### config.mk
export PLATFORM = asap7
export DESIGN_NAME = pie_encoder
export DESIGN_NICKNAME = d
export VERILOG_FILES = /design/src/rtl/rfid_pkg.sv /design/src/rtl/crc16_serial.sv /design/src/rtl/pie_encoder.sv
export SDC_FILE = /design/constraint.sdc
export NUM_CORES = 1
export LEC_CHECK = 0
export ABC_AREA = 1
export BUFFER_PORTS_ARGS = -buffer_cell BUFx3_ASAP7_75t_R
export CAP_MARGIN = 10
export CORE_ASPECT_RATIO = 0.7
export CORE_UTILIZATION = 60
export CORNER = TC
export DETAILED_ROUTE_END_ITERATION = 10
export GPL_TIMING_DRIVEN = 0
export PLACE_DENSITY = 0.89
export SYNTH_ARGS = -nofsm -noshare
export SYNTH_HDL_FRONTEND = slang
export SYNTH_SLANG_ARGS = --single-unit
### constraint.sdc
# times in ps, capacitances in fF
create_clock -name clk -period 350 [get_ports clk]
set_input_delay 70 -clock clk [delete_from_list [all_inputs] [get_ports clk]]
set_output_delay 70 -clock clk [all_outputs]
set_load 2 [all_outputs]
### src/rtl/rfid_pkg.sv
// rfid_pkg: PIE FSM encodings and CRC-16 constants shared by the Gen2 TX encoder and RX detector/decoder.
package rfid_pkg;
    typedef enum logic [2:0] {
        PIE_IDLE, PIE_DELIM, PIE_DATA0, PIE_RTCAL, PIE_TRCAL, PIE_BITS, PIE_CRC
    } pie_state_t;
    localparam logic [15:0] CRC16_POLY   = 16'h1021;
    localparam logic [15:0] CRC16_PRESET = 16'hFFFF;
endpackage

### src/rtl/crc16_serial.sv
// crc16_serial: bit-serial CRC-16 (poly 0x1021, preset 0xFFFF), MSB-first remainder update.
module crc16_serial
    import rfid_pkg::*;
(
    input  logic        clk,
    input  logic        rst,
    input  logic        clear,
    input  logic        bit_en,
    input  logic        bit_in,
    output logic [15:0] rem
);
    always_ff @(posedge clk) begin
        if (rst || clear) rem <= CRC16_PRESET;
        else if (bit_en) rem <= {rem[14:0], 1'b0} ^ ((rem[15] ^ bit_in) ? CRC16_POLY : 16'h0000);
    end
endmodule

### src/rtl/pie_encoder.sv
// pie_encoder: EPC Gen2 reader-to-tag PIE envelope encoder (preamble/frame-sync, command bits).
// Define PIE_CRC16_EN to allow appending the ones-complement CRC-16 when crc_en is set at start.
module pie_encoder
    import rfid_pkg::*;
#(
    parameter int TARI  = 16,
    parameter int PW    = 8,
    parameter int DELIM = 12,
    parameter int RTCAL = 44,
    parameter int TRCAL = 88
) (
    input  logic clk,
    input  logic rst,
    input  logic start,
    input  logic preamble_sel,
    input  logic crc_en,
    input  logic in_dat,
    input  logic in_vld,
    input  logic in_last,
    output logic in_rdy,
    output logic out_dat,
    output logic busy,
    output logic done,
    output logic err
);
    localparam int CNT_W = $clog2(TRCAL + 1);
    localparam logic [CNT_W-1:0] L_D0 = CNT_W'(TARI);
    localparam logic [CNT_W-1:0] L_D1 = CNT_W'(2 * TARI);
    localparam logic [CNT_W-1:0] L_RT = CNT_W'(RTCAL);
    localparam logic [CNT_W-1:0] L_TR = CNT_W'(TRCAL);
    localparam logic [CNT_W-1:0] L_PW = CNT_W'(PW);
    localparam logic [CNT_W-1:0] L_DL = CNT_W'(DELIM - 1);
    pie_state_t st;
    logic [CNT_W-1:0] cnt, len, cnt_nx;
    logic pre, bit_last, fetch_sym, sym_end;
    assign cnt_nx    = cnt + 1'b1;
    assign sym_end   = cnt == len - 1'b1;
    // symbols whose last cycle pulls the next command bit
    assign fetch_sym = (st == PIE_RTCAL && !pre) || st == PIE_TRCAL || (st == PIE_BITS && !bit_last);
`ifdef PIE_CRC16_EN
    logic crc_on;
    logic [15:0] crc_rem, crc_sh;
    logic [3:0] crc_idx;
    crc16_serial u_crc (
        .clk    (clk),
        .rst    (rst),
        .clear  (st == PIE_IDLE && start),
        .bit_en (in_rdy && in_vld),
        .bit_in (in_dat),
        .rem    (crc_rem)
    );
`else
    logic unused_crc_en;
    assign unused_crc_en = crc_en;
`endif
    always_ff @(posedge clk) begin
        done <= 1'b0;
        err  <= 1'b0;
        if (rst) begin
            st       <= PIE_IDLE;
            cnt      <= '0;
            len      <= '0;
            pre      <= 1'b0;
            bit_last <= 1'b0;
            out_dat  <= 1'b1;
            in_rdy   <= 1'b0;
            busy     <= 1'b0;
        end else if (st == PIE_IDLE) begin
            if (start) begin
                st      <= PIE_DELIM;
                cnt     <= '0;
                pre     <= preamble_sel;
                busy    <= 1'b1;
                out_dat <= 1'b0;
`ifdef PIE_CRC16_EN
                crc_on  <= crc_en;
`endif
            end
        end else if (st == PIE_DELIM) begin
            if (cnt == L_DL) begin
                st      <= PIE_DATA0;
                cnt     <= '0;
                len     <= L_D0;
                out_dat <= 1'b1;
            end else cnt <= cnt_nx;
        end else if (!sym_end) begin
            cnt     <= cnt_nx;
            out_dat <= cnt_nx < len - L_PW;
            in_rdy  <= fetch_sym && cnt_nx == len - 1'b1;
        end else begin
            cnt     <= '0;
            out_dat <= 1'b1;
            in_rdy  <= 1'b0;
            if (st == PIE_DATA0) begin
                st  <= PIE_RTCAL;
                len <= L_RT;
            end else if (st == PIE_RTCAL && pre) begin
                st  <= PIE_TRCAL;
                len <= L_TR;
            end else if (fetch_sym) begin
                if (in_vld) begin
                    st       <= PIE_BITS;
                    len      <= in_dat ? L_D1 : L_D0;
                    bit_last <= in_last;
                end else begin
                    st   <= PIE_IDLE;
                    busy <= 1'b0;
                    err  <= 1'b1;
                end
            end
`ifdef PIE_CRC16_EN
            // remainder is sent inverted, MSB first
            else if (st == PIE_BITS && crc_on) begin
                st      <= PIE_CRC;
                len     <= crc_rem[15] ? L_D0 : L_D1;
                crc_sh  <= {~crc_rem[14:0], 1'b0};
                crc_idx <= 4'd0;
            end else if (st == PIE_CRC && crc_idx != 4'd15) begin
                len     <= crc_sh[15] ? L_D1 : L_D0;
                crc_sh  <= {crc_sh[14:0], 1'b0};
                crc_idx <= crc_idx + 1'b1;
            end
`endif
            else begin
                st   <= PIE_IDLE;
                busy <= 1'b0;
                done <= 1'b1;
            end
        end
    end
endmodule

**After elaboration in Yosys (flattened, before gate mapping)**

Index checks and enable logic that the tools add are counted.

- Flip-flop bits (word level): 24
- Latch bits: 0
- RAM bits: 0
- Bits in read-only memories: 0
- Bits of input ports: 8
- Output and inout port bits: 5
- Logic and storage cells: 96
- Memories kept: 0

- $add $sub $neg: 3
- Multiply operators: 0
- Divide/modulo/power cells: 0
- Magnitude comparators: 1
- Equal/unequal tests: 15
- Shift-type cells: 0
- Muxes and demuxes: 38
- Bitwise logic cells: 6
- Reduce and logical (&&, ||, !) cells: 23

Operator list:

| operator | number |
|---|---|
| 7-bit 2-to-1 mux | 12 |
| 3-bit 2-to-1 mux | 9 |
| 1-bit 2-to-1 mux | 16 |
| 7-bit == test | 2 |
| 2-bit inequality test, second input constant | 4 |
| 4-bit nonzero test | 2 |
| 7-bit by 1-bit adder with 7-bit output, second input constant | 1 |
| 7-bit by 4-bit == test with 1-bit output, second input constant | 1 |
| 7-bit < comparator | 1 |
| 7-bit AND reduction | 1 |
| 7-bit OR reduction | 1 |
| 7-bit by 1-bit subtractor with 7-bit output, second input constant | 1 |
| 7-bit by 4-bit subtractor with 7-bit output, second input constant | 1 |
| 3-bit by 2-bit == test with 1-bit output, second input constant | 2 |
| 3-bit == test, second input constant | 2 |
| 6-bit 2-to-1 mux | 1 |
| 3-bit by 2-bit inequality test with 1-bit output, second input constant | 2 |
| 1-bit NOT | 6 |
| 2-bit AND reduction | 3 |
| 6-bit AND reduction | 1 |
| 6-bit OR reduction | 1 |
| 5-bit AND reduction | 1 |
| 1-bit logical AND | 4 |
| 2-bit nonzero test | 2 |
| 7 further kinds | 9 |

**Depth between registers and ports, before layout**

Gate-level depths: netlist of run 1.

- Depth in word-level cells: 10
- Mapped depth: 12
- Depth with buffers taken out: 11

**Worst setup path after synthesis of run 1**

Ideal clock, no wire load.

- Path type: register to register
- From: reg len[3]
- To: reg len[3]
- Setup time: 20.4 ps
- Data arrival time: 286.7 ps
- Data required time: 329.6 ps
- Path slack: 42.9 ps
- Stages on the path, launching flop included: 11
- Path buffers: 1
- Clock period less this slack: 307.1 ps
- Cell sequence: DFFHQNx1 -> BUFx12f -> NAND3x1 -> NOR2x1 -> XOR2x2 -> XOR2x1 -> AOI21x1 -> NOR2x2 -> NAND2x2 -> AND2x4 -> NOR2x2

- Cells in the longest elaborated chain, start to end: 4

RTL lines:

| element | RTL line | RTL |
|---|---|---|
| start, declared | pie_encoder.sv:34 | `logic [CNT_W-1:0] cnt, len, cnt_nx;` |
| start signal, assigned | pie_encoder.sv:103 | `len <= in_dat ? L_D1 : L_D0;` |
| 7-bit by 1-bit subtractor with 7-bit output | pie_encoder.sv:37 | `assign sym_end = cnt == len - 1'b1;` |
| 7-bit == test | pie_encoder.sv:37 |  |
| 2-bit nonzero test (no line) | - |  |
| 5-bit AND reduction (no line) | - |  |

No other way between the ends.
A chain may end at the register's enable or synchronous reset.

**Worst setup path after layout of run 1**

Same ends and word-level chain as after synthesis.

==> summary.txt, run 1 <==
Outcome
  • Status: finished clean

Die
  • Die Area: around 77 µm²
  • Starting density of the core: 62.8%
  • Chip height: 7.63 µm
  • Site Rows: 20
  • IO Count: 13
  • Die W: 10.0 µm
  • Placeable core area: 43.2 µm²

Yosys
  • Yosys reg bits: 22
  • Biggest area consumer among synthesized cells: DFFHQNx1
  • Post-Syn Area: 27.1 µm²
  • Post-synth cell types: 26
  • Post-Syn Nets: 237
  • Ys async rst share: 0%
  • Top-area cell type share of the netlist area: a little under a quarter
  • Ys flop type: DFFHQNx1
  • Top post-synthesis cells by area: DFFHQNx1 24%, NAND2x1 10%, XOR2x2 9.5%
  • Syn_area_per_cell: 0.118 µm²
  • Count of mapped cells out of synthesis: 229
  • Post-synthesis sequential area ratio: 23.7%
  • Yosys warning total: 1

Worst setup path
  • CP Class: reg -> reg
  • CP required: 390 ps
  • R2R depth: 11
  • CP arrival: between 300 and 400 ps
  • FF-to-FF Start: len[3]$_SDFFE_PP0P_
  • CP startpoint kind: flop
  • CP endpoint kind: flop
  • Critical path peak fanout: 10
  • R2r setup slk: 24 ps
  • R2R Path End: len[3]$_SDFFE_PP0P_

STA
  • Final hold violation count: 0
  • TNS Setup: 0 ps
  • Final min period: 326 ps
  • RSZ-0062 raised after global routing: no
  • Clk_skew: about 4.3 ps
  • Worst slew margin: 74.0%
  • Period Utilization, post-route: 93.2%
  • Least-Margin Pin Slew: 83.1 ps
  • Fin. max-slew vios: 0
  • Fmax: between 3000 and 4000 MHz
  • Setup violations, final: 0

Power
  • Switching part of the total: 47.9%
  • Pint: 0.212 mW
  • Sequential share of power: 26.8%
  • Peak VDD IR: 3.41 mV
  • Clk network pwr share: 7.7%
  • Switching power total: 0.195 mW
  • Pwr/cell area: 13900 nW/µm²
  • Power share of the combinational group: 65.5%
  • P_leak: 27.7 nW

Worst hold path
  • Worst Hold Endpoint: err$_SDFF_PP0_
  • Hold WC Path Type: in -> reg
  • Hold_sp: in_vld
  • WHS Path Cells: 2

Route
  • Routed vias: 1838
  • Wire per inst: 1.62 µm
  • DRC: 0
  • Post-route antenna net violation count: 0
  • Vias/cell: ~6.5
  • Initial drt markers: 15
  • Final WL: 457 µm
  • DR pass1 iterations: 2

Cells and area
  • Share of cells above drive strength 1: 25.6%
  • Most common cell after layout, fill and taps aside: INVx1
  • Area added between synthesis and finish: 8.33%
  • Non-Filler Instances: between 200 and 300
  • Final nets: 252
  • Commonest non-fill, non-tap cells in the layout: 36 x INVx1, 31 x NAND2x1, 24 x NOR2x1, 22 x DFFHQNx1, 19 x AOI21x1
  • Ant. Diodes: 0
  • FILL cells: 228

Place
  • Final Wtd Congestion: 0.534
  • Port Buffers: 10
  • Post-DP HPWL: 376 µm
  • Dpl cells: 279

Clocking
  • H-tree Lvls: 1
  • Clock Pin Slew Worst Setup and Hold Paths: between 30 and 40 ps
  • Clock Path Buffers: 2
  • CTS tree: done
  • # resized after CTS: 0
  • Hold-fix buffers, CTS: 0
  • Clk Tree Root Cell: BUFx2
  • Clock Latency Late Sink: 48 ps
  • Clk sinks: 22
  • Postcts setup bufs: 0
  • Total CTS buffers: 3

Global routing
  • Vias in the first global route: around 1700
  • Grt ovf: 0
  • First-pass GRT wire length: 762 µm
  • Largest net degree at the start of global routing: 12
  • Global Route Usage Sum: 7.83%

Run
  • Max_cap viols: 0
## layout make-up
| type | count | area (µm²) | area share [%] |
|---|---|---|---|
| buffer | 8 | 0.919 | 3.13 |
| sequential | 22 | 6.42 | 21.8 |
| clock buffer | 3 | 0.219 | 0.744 |
| multi-input combinational | 161 | 18.1 | 61.6 |
| inverter | 38 | 1.69 | 5.76 |
| tap | 40 | 1.17 | 3.97 |
| timing repair buffer | 10 | 0.875 | 2.98 |
## per-stage QoR
step	utilization, %	power, mW	area [µm²]	hold slack, ps	setup slack (ps)
after CTS	68.1	0.406	29.4	28.0	25.8
final	68.1	0.407	29.4	27.5	23.8
after detailed placement	67.6	0.378	29.2	68.0	25.3
after global placement	67.6	0.375	29.2	67.2	28.1
after floorplan	-	0.348	27.1	64.3	42.9
after global routing	68.1	0.420	29.4	25.4	14.9
## kinds of logic after synthesis
| family | Yosys count | share of synthesized area (%) |
|---|---|---|
| buf+inv | 46 | 9.62 |
| flops | 22 | 23.7 |
| xor+xnor | 22 | 13.3 |
| simple gates | 90 | 33.7 |
| compound gates | 49 | 19.8 |
## synthesized netlist by cell type (all sizes together) (8+ instances only)
master	number
BUF	8
NAND2	33
OAI21	12
DFFHQN	22
AO21	8
NOR2	26
XOR2	21
INV	38
NAND3	10
OA21	8
AND3	10
AOI21	19
## routing by layer
| metal | wire, µm | share of wire [%] | track usage, % |
|---|---|---|---|
| M2 | 190 | 42 | 19.5 |
| M3 | 207 | 45 | 14.9 |
| M4 | 49 | 11 | 2.19 |
| M5 | 9 | 2.0 | 1.58 |
| M6 | 0 | 0 | 0 |
| M7 | 0 | 0 | 0 |
## registers in the layout, summed over array words and instances, names as in the netlist
register  cells
done          1
in_rdy        1
pre           1
st            3
busy          1
len           5
out_dat       1
bit_last      1
cnt           7
err           1
## power groups by stage
stage / combinational, mW / sequential [mW] / clock (mW)
after floorplan: 0.238 / 0.110 / 0
after CTS: 0.266 / 0.109 / 0.0315
after global routing: 0.276 / 0.110 / 0.0334
after detailed placement: 0.265 / 0.113 / 0
after global placement: 0.263 / 0.112 / 0
final: 0.267 / 0.109 / 0.0315
## worst max-delay path by stage
stage | endpoint | slack [ps] | from
floorplan | len[3]$_SDFFE_PP0P_ | 43 | len[3]$_SDFFE_PP0P_
global placement | len[3]$_SDFFE_PP0P_ | 28 | len[3]$_SDFFE_PP0P_
detailed placement | len[3]$_SDFFE_PP0P_ | 25 | len[3]$_SDFFE_PP0P_
CTS | len[3]$_SDFFE_PP0P_ | 26 | len[3]$_SDFFE_PP0P_
global route | len[3]$_SDFFE_PP0P_ | 15 | st[2]$_SDFFE_PP0P_
finish | len[3]$_SDFFE_PP0P_ | 24 | len[3]$_SDFFE_PP0P_
## worst max-delay path, cell delays in order, from the launching register on
cell and delay (ps):
DFFHQNx1 67, BUFx12f 26, XOR2x1 29, XOR2x1 26, NOR2x1 14, NAND2x1 15, NOR2x1 18, AOI21x1 25
NOR2x2 29, NAND2x2 30, OAI21x1 20, NOR2x2 12
Note: power is estimated with default switching activity, not from simulation.
==> run 2: changes to the inputs <==
==> constraint.sdc (replaced) <==
# times in ps, capacitances in fF
create_clock -name clk -period 350 [get_ports clk]
set_input_delay 35 -clock clk [delete_from_list [all_inputs] [get_ports clk]]
set_output_delay 35 -clock clk [all_outputs]
set_load 2 [all_outputs]
==> summary.txt, run 2 (synthesis results as in run 1) <==
Clocking
  • Clock Pin Slew Worst Setup and Hold Paths: 38 ps
  • Total CTS buffers: 3
  • Hold-fix buffers, CTS: 2
  • CTS tree: done
  • # resized after CTS: 0
  • H-tree Lvls: 1
  • Clock Latency Late Sink: 48 ps
  • Clk sinks: 22
  • Postcts setup bufs: 0
  • Clock Path Buffers: 2
  • Clk Tree Root Cell: BUFx2

Power
  • P_leak: 27.8 nW
  • Pwr/cell area: 13800 nW/µm²
  • Peak VDD IR: 3.44 mV
  • Power consumption: 0.408 mW

Outcome
  • Status: finished clean

Worst hold path
  • Hold WC Path Type: in -> reg
  • Worst Hold Endpoint: err$_SDFF_PP0_
  • WHS Path Cells: 3
  • Hold_sp: in_vld

STA
  • Final worst setup slack: 22.4 ps
  • TNS Setup: 0 ps
  • Setup violations, final: 0
  • RSZ-0062 raised after global routing: no
  • Clk_skew: around 4.3 ps
  • Period Utilization, post-route: 93.6%
  • Fin. max-slew vios: 0
  • Final hold violation count: 0
  • Worst hold slack: 10.3 ps
  • Final min period: ~330 ps
  • Worst slew margin: 74.3%
  • Least-Margin Pin Slew: ~82 ps
  • Fmax: 3050 MHz

Run
  • Max_cap viols: 0

Worst setup path
  • Crit path buf inv count: 1
  • CP endpoint kind: flop
  • FF-to-FF Start: st[2]$_SDFFE_PP0P_
  • CP top delay family: simple AND/OR/NAND/NOR gates
  • CP Class: reg -> reg
  • CP arrival: approximately 370 ps
  • CP startpoint kind: flop
  • R2R Path End: len[3]$_SDFFE_PP0P_
  • Crit-path max cell delay: slightly below 80 ps
  • Critical path peak fanout: 7
  • R2R depth: 9
  • Worst path cell trace: INVx1, OA211x2, AOI21x1, NOR2x1, NOR2x1, NAND2x2, NAND2x2, OAI21x1, NOR2x2
  • R2r setup slk: 22 ps
  • Worst path slowest cell: DFFHQNx1
  • CP required: just under 400 ps

Place
  • Port Buffers: 10
  • Post-DP HPWL: 376 µm
  • DP Worst Slack: 25.3 ps
  • Final Wtd Congestion: 0.534

Cells and area
  • Ant. Diodes: 0
  • Max reg flops: 7
  • Top flop regs: cnt (7), len (5), st (3)
  • Share of cells above drive strength 1: about a quarter
  • Most common cell after layout, fill and taps aside: INVx1
  • Commonest non-fill, non-tap cells in the layout: 36 x INVx1, 31 x NAND2x1, 24 x NOR2x1, 22 x DFFHQNx1, 19 x AOI21x1
  • Biggest register: cnt
  • Final nets: 254
  • Area added between synthesis and finish: 8.87%

Route
  • Routed vias: 1849
  • DRC: 0
  • Final WL: ~470 µm
  • Wire per inst: 1.64 µm
  • Vias/cell: between 6 and 7
  • Post-route antenna net violation count: 0
  • Initial drt markers: 16
  • DR pass1 iterations: 3

Global routing
  • Vias in the first global route: 1709
  • Largest net degree at the start of global routing: 12
  • Grt ovf: 0
  • Global Route Usage Sum: under 10%
  • First-pass GRT wire length: between 700 and 800 µm

Die
  • Site Rows: 20
  • Die W: 10.0 µm
  • Placeable core area: 43.2 µm²
  • Chip height: 7.63 µm
  • Starting density of the core: a little over three fifths
  • Die Area: roughly 77 µm²
  • IO Count: 13
-- run 2: cell count changes in the layout (fill, tap and decap cells not counted), sizes merged --
cell  delta
BUF      +2
-- run 2: worst reg2reg max path: cells and delay by family (launching register included) --
family / cells / stage delay [ps]
DFF: 1 / 77
AOI/OAI and AO/OA: 3 / 91
and+or+nand+nor: 5 / 129
buffers and inverters: 1 / 22
-- run 2: worst max-delay path by stage --
stage | depth (start not counted) | startpoint | endpoint | slack, ps
2_1_floorplan | 10 | len[3]$_SDFFE_PP0P_ | len[3]$_SDFFE_PP0P_ | 43
3_3_place_gp | 11 | len[3]$_SDFFE_PP0P_ | len[3]$_SDFFE_PP0P_ | 28
3_5_place_dp | 10 | len[3]$_SDFFE_PP0P_ | len[3]$_SDFFE_PP0P_ | 25
4_1_cts | 10 | len[3]$_SDFFE_PP0P_ | len[3]$_SDFFE_PP0P_ | 26
5_1_grt | 9 | st[2]$_SDFFE_PP0P_ | len[3]$_SDFFE_PP0P_ | 15
6_report | 9 | st[2]$_SDFFE_PP0P_ | len[3]$_SDFFE_PP0P_ | 22
-- run 2: layout make-up --
class	count	area, µm²
Buffer	8	0.919
Inverter	38	1.69
Sequential cell	22	6.42
Clock buffer	3	0.219
Tap cell	40	1.17
Fill cell	229	13.6
Timing Repair Buffer	12	1.02
Multi-Input combinational cell	161	18.1
-- run 2: metal layers --
| layer | track usage [%] | share of wire (%) | wire, µm |
|---|---|---|---|
| M5 | 1.58 | 1.9 | 9 |
| M6 | 0 | 0 | 0 |
| M4 | 2.14 | 11 | 49 |
| M2 | 19.6 | 42 | 194 |
| M3 | 15.3 | 46 | 212 |
| M7 | 0 | 0 | 0 |
-- run 2: report_power, final --
group          switching (mW)  internal [mW]  total [mW]
clock network          0.0226        0.00901      0.0317
logic                   0.160          0.108       0.267
registers              0.0132         0.0958       0.109
total                   0.196          0.212       0.408
-- run 2: stage by stage --
stage	area, µm²	utilization (%)	instances
6_report	29.5	68.4	284
5_1_grt	29.5	68.4	284
3_3_place_gp	29.2	67.6	279
4_1_cts	29.5	68.4	284
2_1_floorplan	27.1	-	229
3_5_place_dp	29.2	67.6	279
